**config.mk**
```make
export PLATFORM = asap7
export DESIGN_NAME = imem_arbiter
export DESIGN_NICKNAME = d
export VERILOG_FILES = /design/src/rtl/imem_pkg.sv /design/src/rtl/imem_arbiter_rr_arb2.sv /design/src/rtl/imem_arbiter.sv
export SDC_FILE = /design/constraint.sdc
export NUM_CORES = 1
export LEC_CHECK = 0
export BUFFER_PORTS_ARGS = -buffer_cell BUFx2_ASAP7_75t_R
export CORE_MARGIN = 3
export CORE_UTILIZATION = 28
export CORNER = BC
export CTS_BUF_LIST = BUFx8_ASAP7_75t_R
export CTS_CLUSTER_SIZE = 8
export DETAILED_ROUTE_END_ITERATION = 8
export PLACE_DENSITY_LB_ADDON = 0.15
export SETUP_SLACK_MARGIN = 20.0
export SLEW_MARGIN = 10
export SYNTH_ARGS = -nofsm -noshare
export SYNTH_HDL_FRONTEND = slang
export SYNTH_SLANG_ARGS = --single-unit
```
**constraint.sdc**
```tcl
# times in ps, capacitances in fF
create_clock -name clk -period 200 [get_ports clk]
set_input_delay 20 -clock clk [delete_from_list [all_inputs] [get_ports clk]]
set_output_delay 20 -clock clk [all_outputs]
set_load 3 [all_outputs]
```
**src/rtl/imem_pkg.sv**
```systemverilog
// imem_pkg: shared widths and the owner encoding used by the instruction-memory
// arbiter and its round-robin grant generator.
package imem_pkg;

    localparam int IMEM_ADDR_W = 10;
    localparam int IMEM_DATA_W = 32;

    // Which port owned the most recent granted access.
    typedef enum logic {
        OWN_FETCH  = 1'b0,
        OWN_LOADER = 1'b1
    } imem_owner_e;

endpackage : imem_pkg

```
**src/rtl/imem_arbiter_rr_arb2.sv**
```systemverilog
// rr_arb2: two-requester round-robin grant generator. Grants are combinational
// from the requests and the registered last owner. On a conflict the port that
// did not win last time is granted.
module rr_arb2
    import imem_pkg::*;
(
    input  logic clk,
    input  logic reset_n,
    input  logic f_req,
    input  logic l_req,
    output logic f_gnt,
    output logic l_gnt
);

    imem_owner_e last_owner;

    // Grant selection; both grants are held low while in reset.
    always_comb begin
        // NOTE: every output gets a default first so no path leaves it unassigned (no latch).
        f_gnt = 1'b0;
        l_gnt = 1'b0;
        if (reset_n) begin
            if (f_req && l_req) begin
                f_gnt = (last_owner == OWN_LOADER);
                l_gnt = (last_owner == OWN_FETCH);
            end else begin
                f_gnt = f_req;
                l_gnt = l_req;
            end
        end
    end

    // Remember the winner of each granted cycle; reset favours fetch on the first conflict.
    always_ff @(posedge clk) begin
        // NOTE: state uses non-blocking assignment so all flops update together at the edge.
        if (!reset_n) begin
            last_owner <= OWN_LOADER;
        end else if (f_gnt) begin
            last_owner <= OWN_FETCH;
        end else if (l_gnt) begin
            last_owner <= OWN_LOADER;
        end
    end

endmodule : rr_arb2

```
**src/rtl/imem_arbiter.sv**
```systemverilog
// imem_arbiter: shares one single-port instruction blockram between the fetch
// port (read only) and the debug loader port (read/write). One access per cycle,
// round-robin on conflict, read data returned one cycle after the grant.
// Optional build macro: IMEM_ARB_STALL_CNT_EN adds the saturating f_stall_cnt output.
module imem_arbiter
    import imem_pkg::*;
#(
    parameter int ADDR_W = IMEM_ADDR_W,
    parameter int DATA_W = IMEM_DATA_W
) (
    input  logic                  clk,
    input  logic                  reset_n,
    input  logic                  f_req,
    input  logic [ADDR_W-1:0]     f_addr,
    output logic                  f_gnt,
    output logic                  f_rvalid,
    output logic [DATA_W-1:0]     f_rdata,
    input  logic                  l_req,
    input  logic                  l_we,
    input  logic [ADDR_W-1:0]     l_addr,
    input  logic [DATA_W/8-1:0]   l_be,
    input  logic [DATA_W-1:0]     l_wdata,
    output logic                  l_gnt,
    output logic                  l_rvalid,
    output logic [DATA_W-1:0]     l_rdata,
    output logic [ADDR_W-1:0]     m_address,
    output logic [DATA_W/8-1:0]   m_byteenable,
    output logic                  m_chipselect,
    output logic                  m_write,
    output logic                  m_debugaccess,
    output logic [DATA_W-1:0]     m_writedata,
    output logic                  m_clken,
    output logic                  m_reset_req,
    input  logic [DATA_W-1:0]     m_readdata
`ifdef IMEM_ARB_STALL_CNT_EN
    ,
    output logic [31:0]           f_stall_cnt
`endif
);

    // Bit 0: fetch read issued last cycle; bit 1: loader read issued last cycle.
    logic [1:0] rd_owner;
    logic       l_wr_gnt;

    rr_arb2 u_arb (
        .clk     (clk),
        .reset_n (reset_n),
        .f_req   (f_req),
        .l_req   (l_req),
        .f_gnt   (f_gnt),
        .l_gnt   (l_gnt)
    );

    assign l_wr_gnt = l_gnt & l_we;

    // Memory side follows the granted port in the same cycle.
    always_comb begin
        m_chipselect  = f_gnt | l_gnt;
        m_address     = l_gnt ? l_addr : f_addr;
        m_byteenable  = l_wr_gnt ? l_be : '1;
        m_write       = l_wr_gnt;
        m_debugaccess = l_wr_gnt;
        m_writedata   = l_wdata;
        m_clken       = 1'b1;
        m_reset_req   = ~reset_n;
    end

    // Track which port owns the read data returning next cycle; writes return nothing.
    always_ff @(posedge clk) begin
        if (!reset_n) begin
            rd_owner <= 2'b00;
        end else begin
            rd_owner <= {l_gnt & ~l_we, f_gnt};
        end
    end

    // Valids are masked by reset so an in-flight read is dropped as soon as reset asserts.
    assign f_rvalid = rd_owner[0] & reset_n;
    assign l_rvalid = rd_owner[1] & reset_n;
    assign f_rdata  = m_readdata;
    assign l_rdata  = m_readdata;

`ifdef IMEM_ARB_STALL_CNT_EN
    // Count cycles where fetch waits for the RAM, saturating at all ones.
    always_ff @(posedge clk) begin
        if (!reset_n) begin
            f_stall_cnt <= 32'd0;
        end else if (f_req && !f_gnt && (f_stall_cnt != 32'hFFFF_FFFF)) begin
            f_stall_cnt <= f_stall_cnt + 32'd1;
        end
    end
`endif

endmodule : imem_arbiter

```
[After elaboration in Yosys (flattened, before gate mapping)]
Cells that the tools add are included.
Word-level totals
  register bits after elaboration: 3
  bits of input ports: 93
  output and inout port bits: 119
  word-level logic and storage cells: 20
Cells by class
  mux-type cells: 8
  bitwise logic cells: 8
  reductions and logical operators: 2
Operator list (count)
  $mux 10: 1
  $mux 1: 6
  $and 1x1->1: 4
  $mux 4: 1
  $not 1->1: 3
  $reduce_bool 2->1: 1
  $logic_and 1x1->1: 1
  $or 1x1->1: 1

[Longest topological paths before layout]
Gate-level depths: netlist (run 1).
  word-level depth: 5
  gate-level depth with buffers: 5
  depth with buffers taken out: 4

[Cells and area by module]
A second synthesis (run 1) with hierarchy kept.
Second synthesis, totals
  cell total of the unflattened synthesis: 145
  area total of the unflattened synthesis: 11.868 um^2
Modules (own cells, without submodules)
  imem_arbiter: times used 1, cells each 136, area each 10.848 um^2, sequential area each 0.583 um^2
  rr_arb2: times used 1, cells each 9, area each 1.021 um^2, sequential area each 0.292 um^2

[Worst setup path after synthesis (run 1)]
OpenSTA, ideal clock, no wires.
  kind: register to output
  start: register u_arb.last_owner
  end: output port m_write
  arrival time: 124.7 ps
  required time: 180.0 ps
  slack: 55.3 ps
  cell stages (with the launch flop): 5
  path buffers: 1
  cell sequence: DFFHQNx1 -> OAI21x1 -> INVx1 -> AND2x2 -> BUFx2
On the way
  cells in the longest elaborated chain, start to end: 4
Ends and longest elaborated chain
  start: declaration: RTL line imem_arbiter_rr_arb2.sv:15  | imem_owner_e last_owner;
  start signal: assignment: RTL line imem_arbiter_rr_arb2.sv:37  | last_owner <= OWN_LOADER;
  start signal: assignment: RTL line imem_arbiter_rr_arb2.sv:39  | last_owner <= OWN_FETCH;
  start signal: assignment: RTL line imem_arbiter_rr_arb2.sv:41  | last_owner <= OWN_LOADER;
  $not 1->1: RTL line imem_arbiter_rr_arb2.sv:25  | l_gnt = (last_owner == OWN_FETCH);
  $mux 1: RTL line imem_arbiter_rr_arb2.sv:23  | if (f_req && l_req) begin
  $mux 1: RTL line imem_arbiter_rr_arb2.sv:22  | if (reset_n) begin
  via l_gnt: RTL line imem_arbiter.sv:23  | output logic l_gnt,
  $and 1x1->1: RTL line imem_arbiter.sv:54  | assign l_wr_gnt = l_gnt & l_we;
  end: declaration: RTL line imem_arbiter.sv:29  | output logic m_write,
The timed path passes the listed nets, and every way through them passes these cells.

[Worst setup path in the final report (run 1)]
  start: register u_arb.last_owner
  end: output port m_address[9]
On the way
  cells in the longest elaborated chain, start to end: 4
Ends and longest elaborated chain
  $not 1->1: RTL line imem_arbiter_rr_arb2.sv:25
  $mux 1: RTL line imem_arbiter_rr_arb2.sv:23
  $mux 1: RTL line imem_arbiter_rr_arb2.sv:22
  $mux 10: RTL line imem_arbiter.sv:59  | m_address = l_gnt ? l_addr : f_addr;
  end: declaration: RTL line imem_arbiter.sv:26  | output logic [ADDR_W-1:0] m_address,
Every way passes these cells.

==> flow_metrics.tcl, run 1 <==
set metrics [dict create \
    status "completed" \
    vias_per_cell 5.947 \
    fillCellCount 201 \
    cts-htree-levels 1 \
    fp.dieW_um 12.64 \
    r2r_cells 4 \
    io_pins 212 \
    ctsHoldBuffers 0 \
    vias 898 \
    crit_family "compound AO/OA/AOI/OAI gates" \
    rows 23 \
    grt_usage_pct 3.099 \
    ir_drop_mv 2.922 \
    hold_class "input pin to flop" \
    slowest_delay_ps 38 \
    worst-path-stages 4 \
    stdcell_area_sq_um 10.79 \
    routedWlPerCell_um 2.974 \
    route.m4.wl_um 163 \
    remaining_drc_errors 0 \
    placeableCoreArea_sq_um 40.91 \
    grt.overflow.total 0 \
    clock_sink_count 3 \
    switching_share_pct 26.30 \
    endpoint_kind "output port" \
    synth_top_area_share_pct 58.51 \
    ys_top_cells_by_area "BUFx2 (59%), OA211x2 (11%), AO21x1 (7.1%)" \
    grt_max_degree 13 \
    cp.required_ps 180 \
    pre_cts_ws_ps 36.34 \
    synth_cells 148 \
    crit-reg2reg-capture "u_arb.last_owner" \
    finalSetupViolations 0 \
    syn-num-nets 241 \
    fmax_mhz 5798 \
    initial_core_util_pct 30.15 \
    ff2ff_setup_slack_ps 91 \
    syn_avg_cell_area_sq_um 0.08334 \
    die_y_um 12.64 \
    clkTransAtPathRegs_ps 7 \
    root_buffer "BUFx8" \
    syn_area_sq_um 12.34 \
    seq_power_share_pct 14.8 \
    grt_pass1_vias 846 \
    crit_chain "BUFx3, OA211x2, AO21x2, BUFx2" \
    dp_hpwl_um 395.7 \
    crit_fanout 12 \
    power_density_nw_per_um2 15550 \
    firstDrtPassIters 3 \
    worst-slew-pin-transition_ps 27.60 \
    drive_gt1_share_pct 71.43 \
    critical_path_class "flop to output port" \
    power.switching_mw 0.04412 \
    fin_nets 199 \
    postRouteAntennaNets 0 \
    fin_skew_ps 0.2774 \
    routed_wl_um 449 \
    finalHoldViolations 0 \
    timing.critical_path.buf_inv 2 \
    cp.arrival_ps 152 \
    p_clk_share_pct 49.5 \
    crit_path_end "m_address[9]" \
    ys_warn_count 1 \
    pwr-share-comb_pct 35.7 \
    numCtsBuffers 3 \
    yosysTopAreaCell "BUFx2" \
    ys_ff_latch 3 \
    crit_slowest_cell "DFFHQNx1" \
    setup_tns_ps 0 \
    startpoint "u_arb.last_owner" \
    min_period_over_period_pct 86.24 \
    finalCriticalPeriod_ps 172.5 \
    cp-start-kind "flop" \
    grt_pass1_wl_um 576 \
    wl_m2_um 90 \
    cap_violations 0 \
    portBuffers 50 \
    place.gp.congestion 0.4930 \
    setup_ws_ps 27.52 \
    ys_seq_area_share_pct 7.092 \
    intPower_mw 0.1236 \
    tritoncts "built" \
    initialDrtViolationCount 20 \
    slew_headroom_pct 91.38 \
    layout_commonest_cell "BUFx2" \
    dpl_cell_area_sq_um 9.958 \
    final_cell_mix "BUFx2 (50), OA211x2 (12), AO21x1 (10)" \
    rsz0062_at_grt "no" \
    synthDistinctLibCells 16 \
    clk_latency_ps 30 \
    die_area_sq_um 159.7 \
    leakage_nw 6.541 \
    antenna_cells 0 \
    clk_path_buf_depth 2 \
    area_growth_pct -12.53 \
    dr_wl_m3_um 78 \
    maxSlewViolCount 0 \
    worstReg2RegStart "u_arb.last_owner" \
]
## synthesized netlist by cell type
library cell and number:
NAND2x1 2, BUFx3 2, AND2x4 1, AND2x2 2
OR3x1 4, BUFx2 99, BUFx6f 1, AO21x1 10
OA21x2 1, INVx1 6, DFFHQNx1 3, OA211x2 12
TIEHIx1 1, OAI21x1 1, AO21x2 1, NOR2x1 2
## worst min-delay path by stage
stage,depth (start not counted),from,slack [ps],end
2_1_floorplan,2,f_req,28,u_arb.last_owner
3_3_place_gp,0,l_wdata[0],40,m_writedata[0]
3_5_place_dp,0,l_wdata[0],40,m_writedata[0]
4_1_cts,3,f_req,13,u_arb.last_owner
5_1_grt,3,f_req,14,u_arb.last_owner
6_report,3,f_req,13,u_arb.last_owner
## power groups by stage
stage	clock network, mW	logic, mW	registers, mW
2_1_floorplan	0	0.110	0.0255
3_3_place_gp	0	0.0590	0.0253
3_5_place_dp	0	0.0592	0.0253
4_1_cts	0.0839	0.0610	0.0249
5_1_grt	0.0864	0.0631	0.0249
6_report	0.0830	0.0599	0.0249
## registers in the layout, summed over array words and instances (netlist names)
| name | flops |
|---|---|
| u_arb.last_owner | 1 |
| rd_owner | 2 |
## through the flow
stage	std cells	hold slack [ps]	util (%)	total power, mW
global placement	144	40.06	24.34	0.08429
CTS	151	12.80	26.37	0.1697
global route	151	14.23	26.37	0.1745
detailed placement	144	40.06	24.34	0.08445
floorplan	148	28.26	-	0.1350
finish	151	12.98	26.37	0.1678
## logic make-up (layout without fill, tap and decap cells)
group,Yosys count,in the layout,share of synthesized area [%]
AND/OR/NAND/NOR,11,11,8.274
AO/OA/AOI/OAI,25,25,21.04
flip-flops,3,3,7.092
buffers and inverters,108,65,63.24
other,1,1,0.3546
## cell type report
cell class / count / area, sq um / area share [%]
flip-flops and latches: 3 / 0.8748 / 8.108
clock buffers: 3 / 0.5249 / 4.865
tie cells: 1 / 0.04374 / 0.4054
well taps: 46 / 1.341 / 12.43
multi-input cells: 36 / 3.616 / 33.51
repair buffers: 55 / 4.082 / 37.84
inverters: 6 / 0.2624 / 2.432
clock inverters: 1 / 0.04374 / 0.4054
## repair_timing
item,CTS,global route
hold endpoints to repair,0,0
setup endpoints to repair,2,0
gates resized for setup,0,0
setup buffers,3,0
## worst min-delay path, stage by stage
cell	delay, ps
BUFx2	13
NAND2x1	6
AO21x1	14
## per-layer routing
metal  global-route usage [%]  share of wire (%)  vias up
M1                          -                  -      288
M2                      3.440                 20      330
M3                      2.265                 17       78
M4                      6.423                 36      143
M5                      3.863                 22       59
M6                      1.193                3.6        0
M7                          0                  0        -
No activity file was read; power rests on OpenSTA's default activity.
==> run 2: changes to the inputs <==
--- a/config.mk
+++ b/config.mk
@@ -12,8 +12,10 @@
 export CTS_BUF_LIST = BUFx8_ASAP7_75t_R
 export CTS_CLUSTER_SIZE = 8
 export DETAILED_ROUTE_END_ITERATION = 8
+export MAX_ROUTING_LAYER = M5
 export PLACE_DENSITY_LB_ADDON = 0.15
 export SETUP_SLACK_MARGIN = 20.0
+export SKIP_LAST_GASP = 1
 export SLEW_MARGIN = 10
 export SYNTH_ARGS = -nofsm -noshare
 export SYNTH_HDL_FRONTEND = slang
==> run 2 against run 1 <==
Effect of this change:
- global-route usage up 1.0 points
- combinational power is 0.8% higher
- clock skew about the same
- sequential power hardly changed
- sequential share of layout area about the same
- sequential cell count unchanged
- register-to-register slack hardly changed
- total power rose by 0.21%
- die area did not move
- count of clock-buffer cells in the layout did not move
- critical path type unchanged
- largest cell class unchanged
- highest routed layer is now M5
==> flow_metrics.tcl, run 2 (synthesized netlist as in run 1, its figures left out) <==
set metrics [dict create \
    root_buffer "BUFx8" \
    grt_pass1_wl_um 579 \
    crit_chain "BUFx3, OA211x2, AO21x2, BUFx2" \
    drive_gt1_share_pct 71.43 \
    cp.required_ps 180 \
    layout_commonest_cell "BUFx2" \
    die_y_um 12.64 \
    antenna_cells 0 \
    hold_depth 3 \
    route.m4.wl_um 142 \
    grt_usage_pct 4.094 \
    vias_per_cell 5.781 \
    setup_tns_ps 0 \
    power_density_nw_per_um2 15500 \
    top_register "rd_owner" \
    leakage_nw 6.655 \
    cp.arrival_ps 153 \
    rows 23 \
    die_area_sq_um 159.7 \
    r2r_cells 4 \
    dp_cells 144 \
    portBuffers 50 \
    dp_hpwl_um 396.3 \
    ir_drop_mv 2.741 \
    cts_resized 0 \
    fp.dieW_um 12.64 \
    finalSetupViolations 0 \
    cp-start-kind "flop" \
    crit_fanout 12 \
    grt_pass1_vias 811 \
    tritoncts "built" \
    status "completed" \
    crit_slowest_cell "DFFHQNx1" \
    initial_core_util_pct 30.15 \
    firstDrtPassIters 2 \
    numCtsBuffers 3 \
    fmax_mhz 5794 \
    largestRegisters "rd_owner x2, u_arb.last_owner x1" \
    placeableCoreArea_sq_um 40.91 \
    remaining_drc_errors 0 \
    dr_wl_m3_um 85 \
    slew_headroom_pct 89.56 \
    min_period_over_period_pct 86.29 \
    ctsHoldBuffers 0 \
    wl_m2_um 126 \
    routed_wl_um 445 \
    clk_path_buf_depth 2 \
    fin_nets 199 \
    largest_register_ffs 2 \
    grt.overflow.total 0 \
    hold_class "input pin to flop" \
    postRouteAntennaNets 0 \
    finalHoldViolations 0 \
    place.gp.congestion 0.5447 \
    worst-slew-pin-transition_ps 33.42 \
    final_cell_mix "BUFx2 (50), OA211x2 (12), AO21x1 (10)" \
    slowest_delay_ps 38 \
    cts-htree-levels 1 \
    clk_latency_ps 31 \
    routedWlPerCell_um 2.947 \
    maxSlewViolCount 0 \
    vias 873 \
    grt_max_degree 13 \
    cap_violations 0 \
    area_growth_pct -12.06 \
    fin_skew_ps 0.3270 \
    critical_path_class "flop to output port" \
    endpoint_kind "output port" \
    layout.cells.non_filler 151 \
    initialDrtViolationCount 30 \
    io_pins 212 \
    rsz0062_at_grt "no" \
    clock_sink_count 3 \
    finalCriticalPeriod_ps 172.6 \
    clkTransAtPathRegs_ps 7 \
]
-- run 2: cell types whose count changed in the layout (fill, tap and decap cells not counted) --
| cell | change |
|---|---|
| BUFx3 | -1 |
| BUFx6f | +1 |
-- run 2: report_power, final --
part           internal [mW]  switching [mW]  leakage [nW]
Clock                 0.0684          0.0145         0.473
Sequential            0.0242        0.000692         0.461
Combinational         0.0314          0.0289          5.72
Total                  0.124          0.0441          6.66
-- run 2: routing by layer --
layer  vias up  track usage, %  part of all wire [%]
M1         288               -                     -
M2         317           4.718                    28
M3          75           2.766                    19
M4         193           5.712                    32
M5           0           3.490                    20
M6           0               -                     0
M7           -               -                     0
-- run 2: what timing repair did --
item	in CTS	in global routing
endpoints found under the hold margin	0	0
setup endpoints to repair	2	0
setup buffers	3	0
-- run 2: layout make-up --
type	count	area, sq um
clock buffer	3	0.5249
clock inverter	1	0.04374
timing repair buffer	55	4.141
multi-input combinational	36	3.616
fill	224	30.06
tie	1	0.04374
tap	46	1.341
inverter	6	0.2624
sequential	3	0.8748
-- run 2: final timing paths --
check / startpoint / end / slack (ps)
worst max register to register: u_arb.last_owner / u_arb.last_owner / 91
worst min-delay path: f_req / u_arb.last_owner / 13
worst max-delay path: u_arb.last_owner / m_address[9] / 27
worst min register to register: u_arb.last_owner / rd_owner[1] / 68
-- run 2: critical path: cells and delay by family (launching register included) --
family,cells,cell delay [ps]
compound gates,2,42
buf+inv,2,40
flops,1,38
-- run 2: stage by stage --
step | setup slack [ps] | hold WS [ps] | instance area [sq um] | utilization [%] | power, mW
2_1_floorplan | 55.34 | 28.26 | 12.33 | - | 0.1350
3_3_place_gp | 37.64 | 40.07 | 9.958 | 24.34 | 0.08429
3_5_place_dp | 35.29 | 40.07 | 9.958 | 24.34 | 0.08443
4_1_cts | 27.91 | 12.60 | 10.85 | 26.51 | 0.1701
5_1_grt | 24.59 | 13.98 | 10.85 | 26.51 | 0.1753
6_report | 27.42 | 12.87 | 10.85 | 26.51 | 0.1681
==> run 3: changes to the inputs <==
--- a/config.mk
+++ b/config.mk
@@ -5,9 +5,10 @@
 export SDC_FILE = /design/constraint.sdc
 export NUM_CORES = 1
 export LEC_CHECK = 0
+export ABC_AREA = 1
 export BUFFER_PORTS_ARGS = -buffer_cell BUFx2_ASAP7_75t_R
 export CORE_MARGIN = 3
-export CORE_UTILIZATION = 28
+export CORE_UTILIZATION = 32
 export CORNER = BC
 export CTS_BUF_LIST = BUFx8_ASAP7_75t_R
 export CTS_CLUSTER_SIZE = 8
==> run 3 against run 2 <==
Effect of this change:
- cell count is 11% higher
- largest power group unchanged
- clock power is 1% higher
- count of clock-buffer cells in the layout stayed put
- routed wire length is 4.0% lower
- setup slack worse by 3.1 ps
- via count is 8.1% higher
- register-to-register slack worse by 6 ps
==> flow_metrics.tcl, run 3 <==
set metrics [dict create \
    syn_area_sq_um 15.05 \
    fmax_mhz 5692 \
    tritoncts "built" \
    ys_top_cells_by_area "BUFx2 (48%), NOR3x1 (11%), AOI21x1 (7.8%)" \
    routedWlPerCell_um 2.542 \
    cp.arrival_ps 156 \
    async_flop_share_pct 0 \
    setup_ws_ps 24.32 \
    hold_class "input pin to flop" \
    grt_pass1_wl_um 577 \
    rows 24 \
    syn-num-nets 257 \
    remaining_drc_errors 0 \
    cp-start-kind "flop" \
    dp_cells 160 \
    clk_path_buf_depth 2 \
    synthDistinctLibCells 17 \
    numCtsBuffers 3 \
    critical_path_class "flop to output port" \
    pre_cts_ws_ps 37.53 \
    rsz0062_at_grt "yes" \
    maxSlewViolCount 0 \
    worstReg2RegStart "u_arb.last_owner" \
    fin_nets 214 \
    clk_latency_ps 31 \
    place.gp.congestion 0.5609 \
    r2r_cells 4 \
    firstDrtPassIters 3 \
    dpl_cell_area_sq_um 12.26 \
    stdcell_area_sq_um 13.60 \
    synth_cells 164 \
    placeableCoreArea_sq_um 44.09 \
    hold_ws_ps 15.47 \
    cap_violations 0 \
    largest_register_ffs 2 \
    crit_fanout 6 \
    ff2ff_setup_slack_ps 85 \
    synthFlopType "DFFHQNx1" \
    postLayoutCoreUtil_pct 30.85 \
    vias 944 \
    min_period_over_period_pct 87.84 \
    initialDrtViolationCount 12 \
    dp_hpwl_um 371.7 \
    final_cell_mix "BUFx2 (38), BUFx3 (13), NOR2x1 (12)" \
    dr_wl_m3_um 111 \
    routed_wl_um 427 \
    syn_avg_cell_area_sq_um 0.09175 \
    ys_warn_count 1 \
    grt_max_degree 14 \
    power_mw 0.1909 \
    yosysTopAreaCell "BUFx2" \
    portBuffers 50 \
    layout.cells.non_filler 168 \
    cp.required_ps 180 \
    fin_skew_ps 0.4537 \
    grt.overflow.total 0 \
    io_pins 212 \
    finalHoldViolations 0 \
    leakage_nw 7.525 \
    finalCriticalPeriod_ps 175.7 \
    clock_sink_count 3 \
    wl_m2_um 125 \
    slew_headroom_pct 88.56 \
    largestRegisters "rd_owner x2, u_arb.last_owner x1" \
    setup_tns_ps 0 \
    finalSetupViolations 0 \
    endpoint_kind "output port" \
    top_register "rd_owner" \
    vias_per_cell 5.619 \
    synth_top_area_share_pct 47.97 \
    cts-htree-levels 1 \
    synth.most_common_cell "BUFx2" \
    route.m4.wl_um 97 \
    die_area_sq_um 165.3 \
    layout_commonest_cell "BUFx2" \
    worst-slew-pin-transition_ps 36.61 \
    crit_path_end "m_write" \
    die_y_um 12.86 \
    status "completed" \
    synth_commonest_cells "BUFx2 (99), NOR2x1 (12), AOI21x1 (10), NOR3x1 (10), INVx1 (8)" \
    ys_seq_area_share_pct 5.814 \
    clkTransAtPathRegs_ps 7 \
    drive_gt1_share_pct 55.83 \
    postRouteAntennaNets 0 \
    grt_usage_pct 3.782 \
    area_growth_pct -9.596 \
    ys_ff_latch 3 \
    power_density_nw_per_um2 14030 \
    initial_core_util_pct 34.13 \
    antenna_cells 0 \
    startpoint "u_arb.last_owner" \
    root_buffer "BUFx8" \
    grt_pass1_vias 946 \
    ir_drop_mv 1.679 \
    fp.dieW_um 12.86 \
    crit-reg2reg-capture "rd_owner[1]" \
]
## run 3: cell types whose count changed after synthesis, moves of 4 or more
cell	previous run	this run
AO21x1	10	2
AOI21x1	0	10
NAND3x1	0	4
NOR2x1	2	12
NOR3x1	0	10
OA211x2	12	2
OR3x1	4	0
## run 3: where the power goes
part / switching [mW] / internal, mW / leakage [nW] / total [mW]
logic: 0.0447 / 0.0367 / 6.57 / 0.0814
clock network: 0.0153 / 0.0684 / 0.473 / 0.0837
registers: 0.00135 / 0.0243 / 0.487 / 0.0257
## run 3: area by class of cell
cell class / instances / area [sq um]
inverters: 10 / 0.4957
tie cells: 1 / 0.04374
clock buffers: 3 / 0.5249
repair buffers: 55 / 4.491
multi-input cells: 47 / 5.715
flip-flops and latches: 3 / 0.8894
well taps: 48 / 1.400
clock inverters: 1 / 0.04374
fillers: 231 / 30.49
## run 3: worst max-delay path, stage by stage (launching register included)
cell and delay, ps:
DFFHQNx2 48, INVx3 10, NAND2x2 12, BUFx6f 15, AND3x1 21, BUFx3 16
## run 3: cell families (layout without fill, tap and decap cells)
| logic type | after synthesis | after routing | share of synthesized area, % |
|---|---|---|---|
| buffers and inverters | 113 | 69 | 55.91 |
| AND/OR/NAND/NOR | 33 | 33 | 27.52 |
| AO/OA/AOI/OAI | 14 | 14 | 10.47 |
| flip-flops | 3 | 3 | 5.814 |
| other | 1 | 1 | 0.2907 |
## run 3: timing repair
action	CTS	global route
pin swaps	2	7
resized for setup	1	12
hold buffers	0	0
endpoints found under the hold margin	0	0
setup buffers	4	0
endpoints found under the setup margin	17	12
## run 3: layer usage
layer	vias up	part of all wire, %	GRT usage, %
M7	-	0	-
M6	0	0	-
M2	360	29	4.558
M3	73	26	3.555
M5	0	22	3.422
M1	320	-	-
M4	191	23	3.533
## run 3: how the worst min path moves through the flow
stage	startpoint	end	slack, ps	depth (start not counted)
final	l_we	rd_owner[1]	15	3
after global routing	l_we	rd_owner[1]	17	3
after CTS	l_we	rd_owner[1]	15	3
after detailed placement	l_wdata[12]	m_writedata[12]	40	0
after global placement	l_wdata[12]	m_writedata[12]	40	0
after floorplan	reset_n	rd_owner[0]	32	1
